==> src/rtl/s_fold_misr.sv <==
// Dual-lane 8-bit MISR compactor for folded aa/bb byte pairs, one signature pair per NSAMP accepts.
// Optional macro S_FOLD_MISR_PAR_EN adds a registered parity bit (sig_par) over both signatures.
module s_fold_misr #(
  parameter int unsigned NSAMP = 16,
  parameter logic [7:0]  POLY  = 8'h1D,
  parameter logic [7:0]  SEED  = 8'hFF
) (
  input  logic       clk,
  input  logic       rst_n,
  input  logic       start,
  input  logic       in_valid,
  output logic       in_ready,
  input  logic [7:0] aa,
  input  logic [7:0] bb,
  output logic       sig_valid,
  input  logic       sig_ready,
  output logic [7:0] sig_aa,
  output logic [7:0] sig_bb,
  output logic       busy
`ifdef S_FOLD_MISR_PAR_EN
  ,
  output logic       sig_par
`endif
);

  localparam int unsigned CW = $clog2(NSAMP + 1);
  localparam logic [CW-1:0] LAST = CW'(NSAMP - 1);

  typedef enum logic [1:0] {
    IDLE = 2'd0,
    RUN  = 2'd1,
    DONE = 2'd2
  } state_t;

  state_t        state_q, state_d;
  logic [CW-1:0] cnt_q, cnt_d;
  logic [7:0]    saa_q, saa_d;
  logic [7:0]    sbb_q, sbb_d;
  logic          in_ready_q, in_ready_d;
  logic          sig_valid_q, sig_valid_d;
  logic          busy_q, busy_d;

  // Galois-style shift with x^8 implied, then fold in the new byte.
  function automatic logic [7:0] misr_step(input logic [7:0] sig, input logic [7:0] din);
    misr_step = {sig[6:0], 1'b0} ^ (sig[7] ? POLY : 8'h00) ^ din;
  endfunction

  always_comb begin
    state_d     = state_q;
    cnt_d       = cnt_q;
    saa_d       = saa_q;
    sbb_d       = sbb_q;
    in_ready_d  = in_ready_q;
    sig_valid_d = sig_valid_q;
    busy_d      = busy_q;
    case (state_q)
      IDLE: begin
        if (start) begin
          saa_d      = SEED;
          sbb_d      = SEED;
          cnt_d      = '0;
          in_ready_d = 1'b1;
          busy_d     = 1'b1;
          state_d    = RUN;
        end
      end
      RUN: begin
        if (in_valid && in_ready_q) begin
          saa_d = misr_step(saa_q, aa);
          sbb_d = misr_step(sbb_q, bb);
          cnt_d = cnt_q + 1'b1;
          if (cnt_q == LAST) begin
            in_ready_d  = 1'b0;
            sig_valid_d = 1'b1;
            state_d     = DONE;
          end
        end
      end
      DONE: begin
        // Signatures are left in place after the transfer; only the flags drop.
        if (sig_valid_q && sig_ready) begin
          sig_valid_d = 1'b0;
          busy_d      = 1'b0;
          state_d     = IDLE;
        end
      end
      default: begin
        in_ready_d  = 1'b0;
        sig_valid_d = 1'b0;
        busy_d      = 1'b0;
        state_d     = IDLE;
      end
    endcase
  end

  always_ff @(posedge clk or negedge rst_n) begin
    if (!rst_n) begin
      state_q     <= IDLE;
      cnt_q       <= '0;
      saa_q       <= 8'h00;
      sbb_q       <= 8'h00;
      in_ready_q  <= 1'b0;
      sig_valid_q <= 1'b0;
      busy_q      <= 1'b0;
    end else begin
      state_q     <= state_d;
      cnt_q       <= cnt_d;
      saa_q       <= saa_d;
      sbb_q       <= sbb_d;
      in_ready_q  <= in_ready_d;
      sig_valid_q <= sig_valid_d;
      busy_q      <= busy_d;
    end
  end

  assign in_ready  = in_ready_q;
  assign sig_valid = sig_valid_q;
  assign sig_aa    = saa_q;
  assign sig_bb    = sbb_q;
  assign busy      = busy_q;

`ifdef S_FOLD_MISR_PAR_EN
  logic par_q;

  always_ff @(posedge clk or negedge rst_n) begin
    if (!rst_n) begin
      par_q <= 1'b0;
    end else begin
      par_q <= ^{saa_d, sbb_d};
    end
  end

  assign sig_par = par_q;
`endif

endmodule

==> config.mk <==
export PLATFORM = ihp-sg13g2
export DESIGN_NAME = s_fold_misr
export DESIGN_NICKNAME = d
export VERILOG_FILES = /design/src/rtl/s_fold_misr.sv
export SDC_FILE = /design/constraint.sdc
export NUM_CORES = 1
export LEC_CHECK = 0
export BUFFER_PORTS_ARGS = -buffer_cell sg13g2_buf_2
export CAP_MARGIN = 20
export CORE_MARGIN = 20
export CORE_UTILIZATION = 35
export DETAILED_ROUTE_END_ITERATION = 7
export HOLD_SLACK_MARGIN = 0.02
export PLACE_DENSITY = 0.57
export SLEW_MARGIN = 20
export SYNTH_ARGS = -nofsm -noshare
export SYNTH_HDL_FRONTEND = slang
export SYNTH_SLANG_ARGS = --single-unit
==> constraint.sdc <==
create_clock -name clk -period 0.9 [get_ports clk]
set_input_delay 0.045 -clock clk [delete_from_list [all_inputs] [get_ports clk]]
set_output_delay 0.045 -clock clk [all_outputs]
set_load 0.02 [all_outputs]
# Word-level counts from Yosys, hierarchy flattened
# Cells that the tools add are included.
# word_totals
register_bits	26
inputBits	21
elab_cells	55
# op_classes
n_addsub	1
eq_ne	7
mux	24
bitwise_logic	7
n_reduce_logical	9
# op_table
op	count
$pmux 8 s2	2
$mux 8	3
$mux 5	4
$xor 8x5->8	2
$xor 8x8->8	2
$reduce_and 4->1	3
$pmux 5 s2	1
$pmux 1 s3	3
$mux 2	4
$ne 2x2->1 const B	4
$mux 1	6
$pmux 2 s3	1
$reduce_and 3->1	2
$add 5x1->5 const B	1
$eq 5x4->1 const B	1
$not 1->1	3
$eq 2x1->1 const B	1
$eq 2x2->1 const B	1
$logic_and 1x1->1	2
$logic_not 2->1	1
$reduce_bool 2->1	1

# Longest topological paths before layout
# Gate-level depths: netlist of the first run.
# depth
word_depth	5
ltp_mapped	6

# Least setup slack after synthesis of the first run
# No wires, ideal clock.
# synth_path
path_type	register to register
startpoint	register state_q[0]
endpoint	register saa_q[7] (netlist: sig_aa[7])
setup_ps	119
arrival_ps	773
t_required_ps	781
slack_ps	7
stages_incl_launch_ff	6
path_buffers	2
synth_period_minus_slack_ps	893
path_cell_list	dfrbpq_1 -> nor2b_2 -> a22oi_1 -> buf_4 -> buf_4 -> a21o_1
# synth_via
elab_chain_len	3
elab_cells_between_ends	7
# synth_lines
item	line	source
start, declared	35	state_t state_q, state_d;
start signal, assigned	106	state_q <= state_d;
$eq 2x1->1 / $logic_not 2->1 (equally long branches)	56	case (state_q)
$ne 2x2->1 (no source line) / $reduce_bool 2->1 (equally long branches)	--	
$reduce_and 3->1 (no source line)	--	
end signal, assigned	100	saa_q <= 8'h00;
end signal, assigned	108	saa_q <= saa_d;
end, declared	37	logic [7:0] saa_q, saa_d;
# Several ways; a longest one is shown, not always the timed one.
# A chain may end at the register's enable or synchronous reset.

# Worst setup path after layout of the first run
# layout_path
startpoint	register state_q[0]
endpoint	register sbb_q[7] (netlist: sig_bb[7])
# layout_via
elab_chain_len	3
elab_cells_between_ends	7
# layout_lines
item	line	source
$eq 2x1->1 / $logic_not 2->1 (equally long branches)	56	
$ne 2x2->1 (no source line) / $reduce_bool 2->1 (equally long branches)	--	
$reduce_and 3->1 (no source line)	--	
end signal, assigned	101	sbb_q <= 8'h00;
end signal, assigned	109	sbb_q <= sbb_d;
end, declared	38	logic [7:0] sbb_q, sbb_d;
# Several ways; a longest one is shown, not always the timed one.

==> results of run 1 <==
registers in the layout, indices dropped and copies added (netlist names):
register   cells
busy           1
cnt_q          5
in_ready       1
sig_aa         8
sig_bb         8
sig_valid      1
state_q        2
through the flow:
| step | instances | instance area, sq um |
|---|---|---|
| after CTS | 194 | 2997 |
| after global placement | 186 | 2896 |
| final | 199 | 3052 |
| after detailed placement | 186 | 2896 |
| after floorplan | 126 | 2386 |
| after global routing | 199 | 3052 |
Yosys cell counts:
library cell	count	area [sq um]
sg13g2_nor2b_1	1	9.072
sg13g2_a22oi_1	8	86.79
sg13g2_buf_4	2	29.03
sg13g2_nor2b_2	1	12.70
sg13g2_nor2_1	4	29.03
sg13g2_a21o_1	11	139.7
sg13g2_nand2b_1	1	9.072
sg13g2_nor2_2	1	10.89
sg13g2_xnor2_1	17	246.8
sg13g2_buf_8	1	23.59
sg13g2_nor3_1	2	18.14
sg13g2_xor2_1	7	101.6
sg13g2_nand3_1	1	9.072
sg13g2_a21oi_1	8	72.58
sg13g2_nand2_1	10	72.58
sg13g2_dfrbpq_1	26	1274
sg13g2_and2_1	2	18.14
sg13g2_a21oi_2	3	43.55
sg13g2_buf_2	1	9.072
sg13g2_and4_1	1	14.52
sg13g2_o21ai_1	6	54.43
sg13g2_inv_1	8	43.55
sg13g2_mux2_1	2	36.29
sg13g2_nand4_1	2	21.77
final cells by class:
class	count	area share [%]
sequential	26	41.91
multi-input combinational	88	33.23
timing repair buffer	70	20.69
clock buffer	5	2.378
inverter	8	1.427
clock inverter	2	0.3567
power groups by stage:
stage / logic, mW / clock network [mW] / registers (mW)
2_1_floorplan: 0.0226 / 0 / 1.53
3_3_place_gp: 0.0757 / 0 / 1.52
3_5_place_dp: 0.0773 / 0 / 1.52
4_1_cts: 0.0780 / 0.474 / 1.50
5_1_grt: 0.0841 / 0.509 / 1.50
6_report: 0.0767 / 0.455 / 1.50
path summary, 6_finish.rpt:
check | start | endpoint | slack, ns | cells past startpoint
worst max-delay path | state_q[0] | sig_bb[7] | 0.01 | 6
worst min-delay path | rst_n | cnt_q[2] | 0.07 | 1
worst max register to register | state_q[0] | sig_bb[7] | 0.01 | 6
worst min register to register | busy | busy | 0.31 | 2
max in group asynchronous | rst_n | sig_aa[6] | 0.54 | 2
min in group clk | aa[4] | sig_aa[4] | 0.09 | 3
cells by family after synthesis:
kind of cell,count (synthesis),share of synthesized area [%]
buf+inv,12,4.411
xor+xnor,24,14.60
mux,2,1.521
compound gates,36,16.64
simple gates,26,9.431
flops,26,53.39
routing by layer:
layer | vias to the layer above | track usage, %
Metal1 | 596 | -
Metal2 | 492 | 12.08
Metal3 | 9 | 6.647
Metal4 | 0 | 0
Metal5 | - | 0
repair_timing:
item	4_1_cts	5_1_grt
gates resized for setup	4	5
endpoints found under the setup margin	8	16
setup buffers	1	5
pin swaps	1	3
==> run summary, run 1 <==
RD Place Congestion: 0.5066
Area growth, synth to finish: 27.91%
Setup slack at placement: -0.005916 ns
Vertical extent of the die: 122.6 um
Area inside the core boundary: 0.006516 sq mm
Overall Power: 2.037 mW
Remaining DRCs: 0
Antenna viol nets, final: 0
Logic gate share of total power: 3.8%
Cell family with the largest share of critical-path delay: compound AO/OA/AOI/OAI gates
DRC marker count from the first detailed-route iteration: 45
Post-route setup TNS: 0 ns
Fmax: 1124 MHz
WL per Instance: 23.69 um
Net Sw Power: 279.7 uW
Post-synthesis sequential element count: 26
Insertion delay of the later-clocked pin in the worst-skew pair: 0.19 ns
Leakage power summed over all cells: 230.5 nW
Netlist area before placement: 0.002386 sq mm
Core Rows: 21
Top layer reached by signal wires: Metal4
Post-synthesis net count: 147
Maximum number of pins on one net before global-route repair: 9
Buffer levels on the longest clock path: 2
Sw Share: 13.74%
Share of synthesized area occupied by flip-flops and latches: 53.39%
Average cell area after synthesis: 18.94 sq um
CTS HTree Levels: 2
Type of the setup path with the least slack: flop to flop
Run status: completed
Metal3 layer wire length in the routed design: 1913 um
Pwr dens: 667.3 mW/mm^2
Share of layout cells above drive strength 1: 30.15%
Shortest clock period the worst path allows after layout: 0.8898 ns
Number of antenna violations at the first check in global routing: 0
Maximum capacitance violations: 0
Nature of the critical path startpoint: flop
RSZ-0062 raised after global routing: yes
Boundary Pins: 40
Critical path's largest stage delay: 0.20 ns
First-pass GRT wire length: 7617 um
Netlist cell types: 24
Via count of the first global-routing pass: 1,215
Via density per instance: 5.513
DIE AREA: 0.01502 sq mm
Total number of nets in the final design: 220
Post-layout worst setup margin: 0.01016 ns
End-of-flow core utilization: 46.84%
WL Metal4: 47 um
Number of buffer and inverter stages on the critical path: 2
Clock Tree Root: sg13g2_buf_4
Length of routed wiring on Metal2: 2754 um
Share of the cycle needed by the critical path after routing: 98.87%
Peak supply drop: 0.007124 V
Clk pin slew, worst setup/hold paths: 0.05 ns
Half-perimeter wire length after detailed placement: 3759 um
Cells along the critical path: nor2b_2 -> a22oi_1 -> buf_8 -> buf_4 -> a21oi_1 -> a21o_1
Total congestion overflow: 0
Inserted Clock Buffers: 5
Buffers on Ports: 39
Slew margin rel.: 90.95%
Pin slew with the least headroom to its limit: 0.2269 ns
Internal power summed over all cells: 1.757 mW
Starting Density: 36.62%
Total number of tap cells: 0
Fill cells: 400
Clock Skews: 0.003505 ns
Final hold vios: 0
Floorplan die width: 122.6 um
Final Slew Violations: 0
Area of combinational cells with multiple inputs: 0.001014 sq mm
Total iterations of the first detailed-routing run: 4
Setup violators final: 0
Portion of total power attributed to the clock network: 22.4%
Count of inserted antenna diode cells: 0
Clock tree from TritonCTS: done
Worst hold slack across all endpoints: 0.06547 ns
Req. time, crit path: 0.98 ns
Tightest Hold Check Type: input port to async pin
Via count of the routed design: 1,097
Number of cells produced by synthesis: 126
Max-fanout violation count: 0
Cts-stage hold buffer count: 0
Cell type of the slowest stage on the worst timing path: sg13g2_dfrbpq_2
Total number of clock tree sinks: 26
Endpoint class of the critical path: flop
Sequential cell area in the final layout: 0.001279 sq mm
Yosys warnings: 1
Global-route total usage across every layer: 4.508%
Most common library cell in the layout ignoring fill and taps: sg13g2_buf_2
CP Data Arrival Time: 0.97 ns
Commonest cells after routing, fill and taps aside: sg13g2_buf_2, sg13g2_buf_1, sg13g2_dfrbpq_1, sg13g2_xnor2_1, sg13g2_a21o_1
Total wirelength of the detailed-routed design: 4715 um
Crit-path max FO: 7
Sequential power share: 73.9%
(Power assumes the default switching activity.)
==> run 2, diff against run 1 <==
--- a/config.mk
+++ b/config.mk
@@ -12,6 +12,7 @@
 export DETAILED_ROUTE_END_ITERATION = 7
 export HOLD_SLACK_MARGIN = 0.02
 export PLACE_DENSITY = 0.57
+export SETUP_SLACK_MARGIN = 0.15
 export SLEW_MARGIN = 20
 export SYNTH_ARGS = -nofsm -noshare
 export SYNTH_HDL_FRONTEND = slang
==> constraint.sdc (replaced) <==
create_clock -name clk -period 0.8 [get_ports clk]
set_input_delay 0.04 -clock clk [delete_from_list [all_inputs] [get_ports clk]]
set_output_delay 0.04 -clock clk [all_outputs]
set_load 0.02 [all_outputs]
==> run summary, run 2 (synthesized netlist as in run 1, its figures left out) <==
Run status: complete, but fails checks
Violated checks: negative setup slack
Total placed instance area: 0.003014 sq mm
CP Data Arrival Time: 0.95 ns
Setup crit end: sig_bb[1]
Total wirelength of the detailed-routed design: 4929 um
Share of the cycle needed by the critical path after routing: 107.8%
Maximum number of pins on one net before global-route repair: 9
Via count of the routed design: 1,122
Area growth, synth to finish: 40.08%
Count of inserted antenna diode cells: 0
Clock Tree Root: sg13g2_buf_4
End-of-flow core utilization: 51.29%
First-pass GRT wire length: 8042 um
Share of layout cells above drive strength 1: 40.89%
Total number of tap cells: 0
Commonest cells after routing, fill and taps aside: sg13g2_buf_2, sg13g2_buf_1, sg13g2_dfrbpq_1, sg13g2_xnor2_1, sg13g2_a21o_1
Overall Power: 2.307 mW
Via density per instance: 5.527
Inserted Clock Buffers: 5
Final hold vios: 0
Cts-stage hold buffer count: 0
Tightest Hold Check Type: input port to flop
Sequential cell area in the final layout: 0.001288 sq mm
Post-layout worst setup margin: -0.06271 ns
Peak supply drop: 0.004488 V
Final std cell area, no fill: 0.003342 sq mm
Clk pin slew, worst setup/hold paths: 0.05 ns
DRC marker count from the first detailed-route iteration: 35
Sequential power share: 73.4%
Floorplan die width: 122.6 um
Endpoint of the worst register-to-register path: sig_bb[1]
Area of combinational cells with multiple inputs: 0.001069 sq mm
Via count of the first global-routing pass: 1,235
Max-fanout violation count: 0
Remaining DRCs: 0
Global-route total usage across every layer: 4.714%
Clock Skews: 0.002634 ns
Type of the setup path with the least slack: flop to flop
Sw Share: 14.27%
Vertical extent of the die: 122.6 um
Crit-path max FO: 8
Internal power summed over all cells: 1.977 mW
Total iterations of the first detailed-routing run: 4
RSZ-0062 raised after global routing: yes
Pwr dens: 690.2 mW/mm^2
Logic gate share of total power: 3.8%
Req. time, crit path: 0.89 ns
Boundary Pins: 40
WL per Instance: 24.28 um
Pin slew with the least headroom to its limit: 0.2229 ns
Most common library cell in the layout ignoring fill and taps: sg13g2_buf_2
Worst hold slack across all endpoints: 0.07339 ns
Number of antenna violations at the first check in global routing: 0
Total number of nets in the final design: 224
Portion of total power attributed to the clock network: 22.7%
Launching point of the worst reg2reg path: in_ready
Shortest clock period the worst path allows after layout: 0.8627 ns
Slew margin rel.: 91.11%
Antenna viol nets, final: 0
Core Rows: 21
Half-perimeter wire length after detailed placement: 3915 um
Total congestion overflow: 0
R2r worst-path depth: 6
Area inside the core boundary: 0.006516 sq mm
Fmax: 1159 MHz
Net Sw Power: 329.1 uW
Endpoint class of the critical path: flop
DIE AREA: 0.01502 sq mm
Maximum capacitance violations: 0
Setup violators final: 24
Buffer levels on the longest clock path: 2
CTS HTree Levels: 2
Clock tree from TritonCTS: done
Nature of the critical path startpoint: flop
Post-route setup TNS: -0.8974 ns
Leakage power summed over all cells: 219.5 nW
Final Slew Violations: 0
Starting Density: 36.62%
First element of the critical path: in_ready
Buffers on Ports: 39
R2R Setup Slk: -0.06 ns
Insertion delay of the later-clocked pin in the worst-skew pair: 0.20 ns
RD Place Congestion: 0.5155
Fill cells: 381
Total number of clock tree sinks: 26
## run 2: cell types whose count changed in the layout (fill, tap and decap cells not counted), sizes merged
cell  delta
buf      +4
## run 2: layout make-up
| class | instances | area share, % |
|---|---|---|
| sequential | 26 | 38.54 |
| multi-input combinational | 88 | 31.98 |
| timing repair buffer | 74 | 25.68 |
| clock buffer | 5 | 2.172 |
| inverter | 8 | 1.303 |
| clock inverter | 2 | 0.3257 |
## run 2: worst max-delay path: stages, from the launching register on
cell	delay, ns
sg13g2_dfrbpq_2	0.20
sg13g2_and2_1	0.08
sg13g2_a22oi_1	0.12
sg13g2_buf_8	0.13
sg13g2_buf_16	0.08
sg13g2_a21oi_2	0.03
sg13g2_a21o_1	0.11
## run 2: worst min path at each step
| stage | cells past startpoint | start | slack [ns] | endpoint |
|---|---|---|---|---|
| detailed placement | 3 | aa[4] | 0.27 | sig_aa[4] |
| finish | 3 | aa[4] | 0.07 | sig_aa[4] |
| floorplan | 0 | rst_n | 0.14 | busy |
| global placement | 3 | aa[4] | 0.26 | sig_aa[4] |
| CTS | 3 | aa[4] | 0.06 | sig_aa[4] |
| global route | 1 | rst_n | 0.08 | cnt_q[3] |
## run 2: per-stage QoR
step | instances | setup slack, ns
floorplan | 126 | -0.05154
global placement | 191 | -0.03489
detailed placement | 191 | -0.05833
CTS | 201 | -0.06145
global route | 203 | -0.1088
finish | 203 | -0.06271
## run 2: layer usage
layer | track usage [%] | share of wire, % | routed length, um
Metal2 | 13.23 | 60 | 2943
Metal4 | 0 | 0.55 | 27
Metal5 | 0 | 0 | 0
Metal3 | 6.508 | 40 | 1957
## run 2: repair_timing
item / 4_1_cts / 5_1_grt
setup buffers: 3 / 2
endpoints found under the setup margin: 28 / 29
resized for setup: 15 / 12
pin swaps: 9 / 4
## run 2: power by group through the flow
stage / Sequential (mW) / Clock (mW) / Combinational, mW
finish: 1.69 / 0.525 / 0.0883
global route: 1.69 / 0.588 / 0.0968
CTS: 1.69 / 0.541 / 0.0887
detailed placement: 1.72 / 0 / 0.0868
global placement: 1.72 / 0 / 0.0840
floorplan: 1.72 / 0 / 0.0254
==> run 3, diff against run 2 <==
--- a/config.mk
+++ b/config.mk
@@ -5,7 +5,7 @@
 export SDC_FILE = /design/constraint.sdc
 export NUM_CORES = 1
 export LEC_CHECK = 0
-export BUFFER_PORTS_ARGS = -buffer_cell sg13g2_buf_2
+export BUFFER_PORTS_ARGS = -buffer_cell sg13g2_buf_4
 export CAP_MARGIN = 20
 export CORE_MARGIN = 20
 export CORE_UTILIZATION = 35
==> run summary, run 3 (synthesized netlist as in run 1, its figures left out) <==
Final Slew Violations: 0
Remaining DRCs: 0
Total number of clock tree sinks: 26
WL per Instance: 24.42 um
Share of layout cells above drive strength 1: 42.65%
Total placed instance area: 0.003217 sq mm
Placed cells: 192
Buffers on Ports: 39
Starting Density: 36.62%
Nature of the critical path startpoint: flop
Pwr dens: 651.6 mW/mm^2
First-pass GRT wire length: 7833 um
Global-route total usage across every layer: 4.615%
DIE AREA: 0.01502 sq mm
Via density per instance: 5.652
Total wirelength of the detailed-routed design: 4982 um
Tightest Hold Check Type: input port to async pin
Most common library cell in the layout ignoring fill and taps: sg13g2_buf_4
Post-route setup TNS: -0.9035 ns
Non-filler cells in the finished layout: 204
Inserted Clock Buffers: 5
Half-perimeter wire length after detailed placement: 3921 um
Total number of tap cells: 0
Maximum capacitance violations: 0
Fmax: 1154 MHz
First element of the critical path: state_q[0]
Core Rows: 21
Via count of the first global-routing pass: 1,211
Share of the cycle needed by the critical path after routing: 108.3%
End-of-flow core utilization: 54.83%
Shortest clock period the worst path allows after layout: 0.8666 ns
Max-fanout violation count: 0
Clk pin slew, worst setup/hold paths: 0.05 ns
Run status: complete, but fails checks
Total congestion overflow: 0
Post-layout worst setup margin: -0.06656 ns
DRC marker count from the first detailed-route iteration: 58
Violated checks: negative setup slack
Total number of nets in the final design: 224
Worst hold slack across all endpoints: 0.05750 ns
R2R Setup Slk: -0.07 ns
Total iterations of the first detailed-routing run: 4
CP Data Arrival Time: 0.94 ns
Crit-path max FO: 5
Leakage power summed over all cells: 213.6 nW
Via count of the routed design: 1,153
Slew margin rel.: 92.13%
Count of inserted antenna diode cells: 0
Number of antenna violations at the first check in global routing: 0
Boundary Pins: 40
Endpoint of the worst register-to-register path: cnt_q[2]
Buffer levels on the longest clock path: 2
Insertion delay of the later-clocked pin in the worst-skew pair: 0.19 ns
Final std cell area, no fill: 0.003573 sq mm
R2r worst-path depth: 5
Area inside the core boundary: 0.006516 sq mm
RSZ-0062 raised after global routing: yes
Setup violators final: 23
Fill cells: 361
CTS HTree Levels: 2
Commonest cells after routing, fill and taps aside: sg13g2_buf_4, sg13g2_dfrbpq_1, sg13g2_xnor2_1, sg13g2_buf_1, sg13g2_a21o_1
Clock Tree Root: sg13g2_buf_4
Vertical extent of the die: 122.6 um
Cts-stage hold buffer count: 0
Area growth, synth to finish: 49.73%
Maximum number of pins on one net before global-route repair: 9
Clock Skews: 0.005216 ns
Launching point of the worst reg2reg path: state_q[0]
Clock tree from TritonCTS: done
Req. time, crit path: 0.88 ns
Endpoint class of the critical path: flop
Floorplan die width: 122.6 um
Antenna viol nets, final: 0
Final hold vios: 0
RD Place Congestion: 0.5055
Setup crit end: cnt_q[2]
Pin slew with the least headroom to its limit: 0.1974 ns
Type of the setup path with the least slack: flop to flop
Peak supply drop: 0.01140 V
[run 3: changes by cell type in the layout (fill, tap and decap cells not counted)]
cell	previous run	this run
sg13g2_nor3_1	0	1
sg13g2_buf_8	8	9
sg13g2_buf_2	42	8
sg13g2_buf_1	21	17
sg13g2_buf_4	5	43
sg13g2_nor3_2	2	1
[run 3: repair_timing]
item	CTS	global route
setup buffers	2	2
resized for setup	22	14
setup endpoints to repair	28	29
pin swaps	5	5
[run 3: area by class of cell]
cell class | count | area (sq um) | area share, %
Clock buffer | 6 | 79.83 | 2.235
Clock inverter | 2 | 10.89 | 0.3047
Inverter | 8 | 43.55 | 1.219
Multi-Input combinational cell | 88 | 1061 | 29.71
Sequential cell | 26 | 1288 | 36.06
Timing Repair Buffer | 74 | 1089 | 30.47
[run 3: report_power, final]
part / internal (mW) / switching, mW
combinational: 0.0665 / 0.0425
sequential: 1.69 / 0
clock: 0.253 / 0.272
total: 2.01 / 0.315
[run 3: how the worst min path moves through the flow]
stage | start | endpoint | slack, ns
3_5_place_dp | rst_n | cnt_q[2] | 0.26
2_1_floorplan | rst_n | busy | 0.14
4_1_cts | rst_n | state_q[1] | 0.05
6_report | rst_n | state_q[1] | 0.06
5_1_grt | rst_n | state_q[1] | 0.05
3_3_place_gp | rst_n | cnt_q[1] | 0.26
[run 3: layer usage]
| metal | GRT usage [%] | vias up | wire (um) |
|---|---|---|---|
| Metal1 | - | 610 | - |
| Metal3 | 6.415 | 24 | 1945 |
| Metal2 | 12.89 | 517 | 2917 |
| Metal5 | 0 | - | 15 |
| Metal4 | 0 | 2 | 104 |
[run 3: worst max-delay path, cell delays in order (launching register included)]
cell and delay [ns]:
sg13g2_dfrbpq_2 0.21, sg13g2_nor2b_2 0.13, sg13g2_buf_2 0.13, sg13g2_and4_1 0.16, sg13g2_xnor2_1 0.09, sg13g2_nor2_1 0.04
[run 3: metrics by stage]
stage | setup WS (ns) | total power, mW
after CTS | -0.05474 | 2.343
after detailed placement | -0.07813 | 1.824
after global placement | -0.04226 | 1.823
after floorplan | -0.05154 | 1.743
after global routing | -0.1230 | 2.390
final | -0.06656 | 2.328
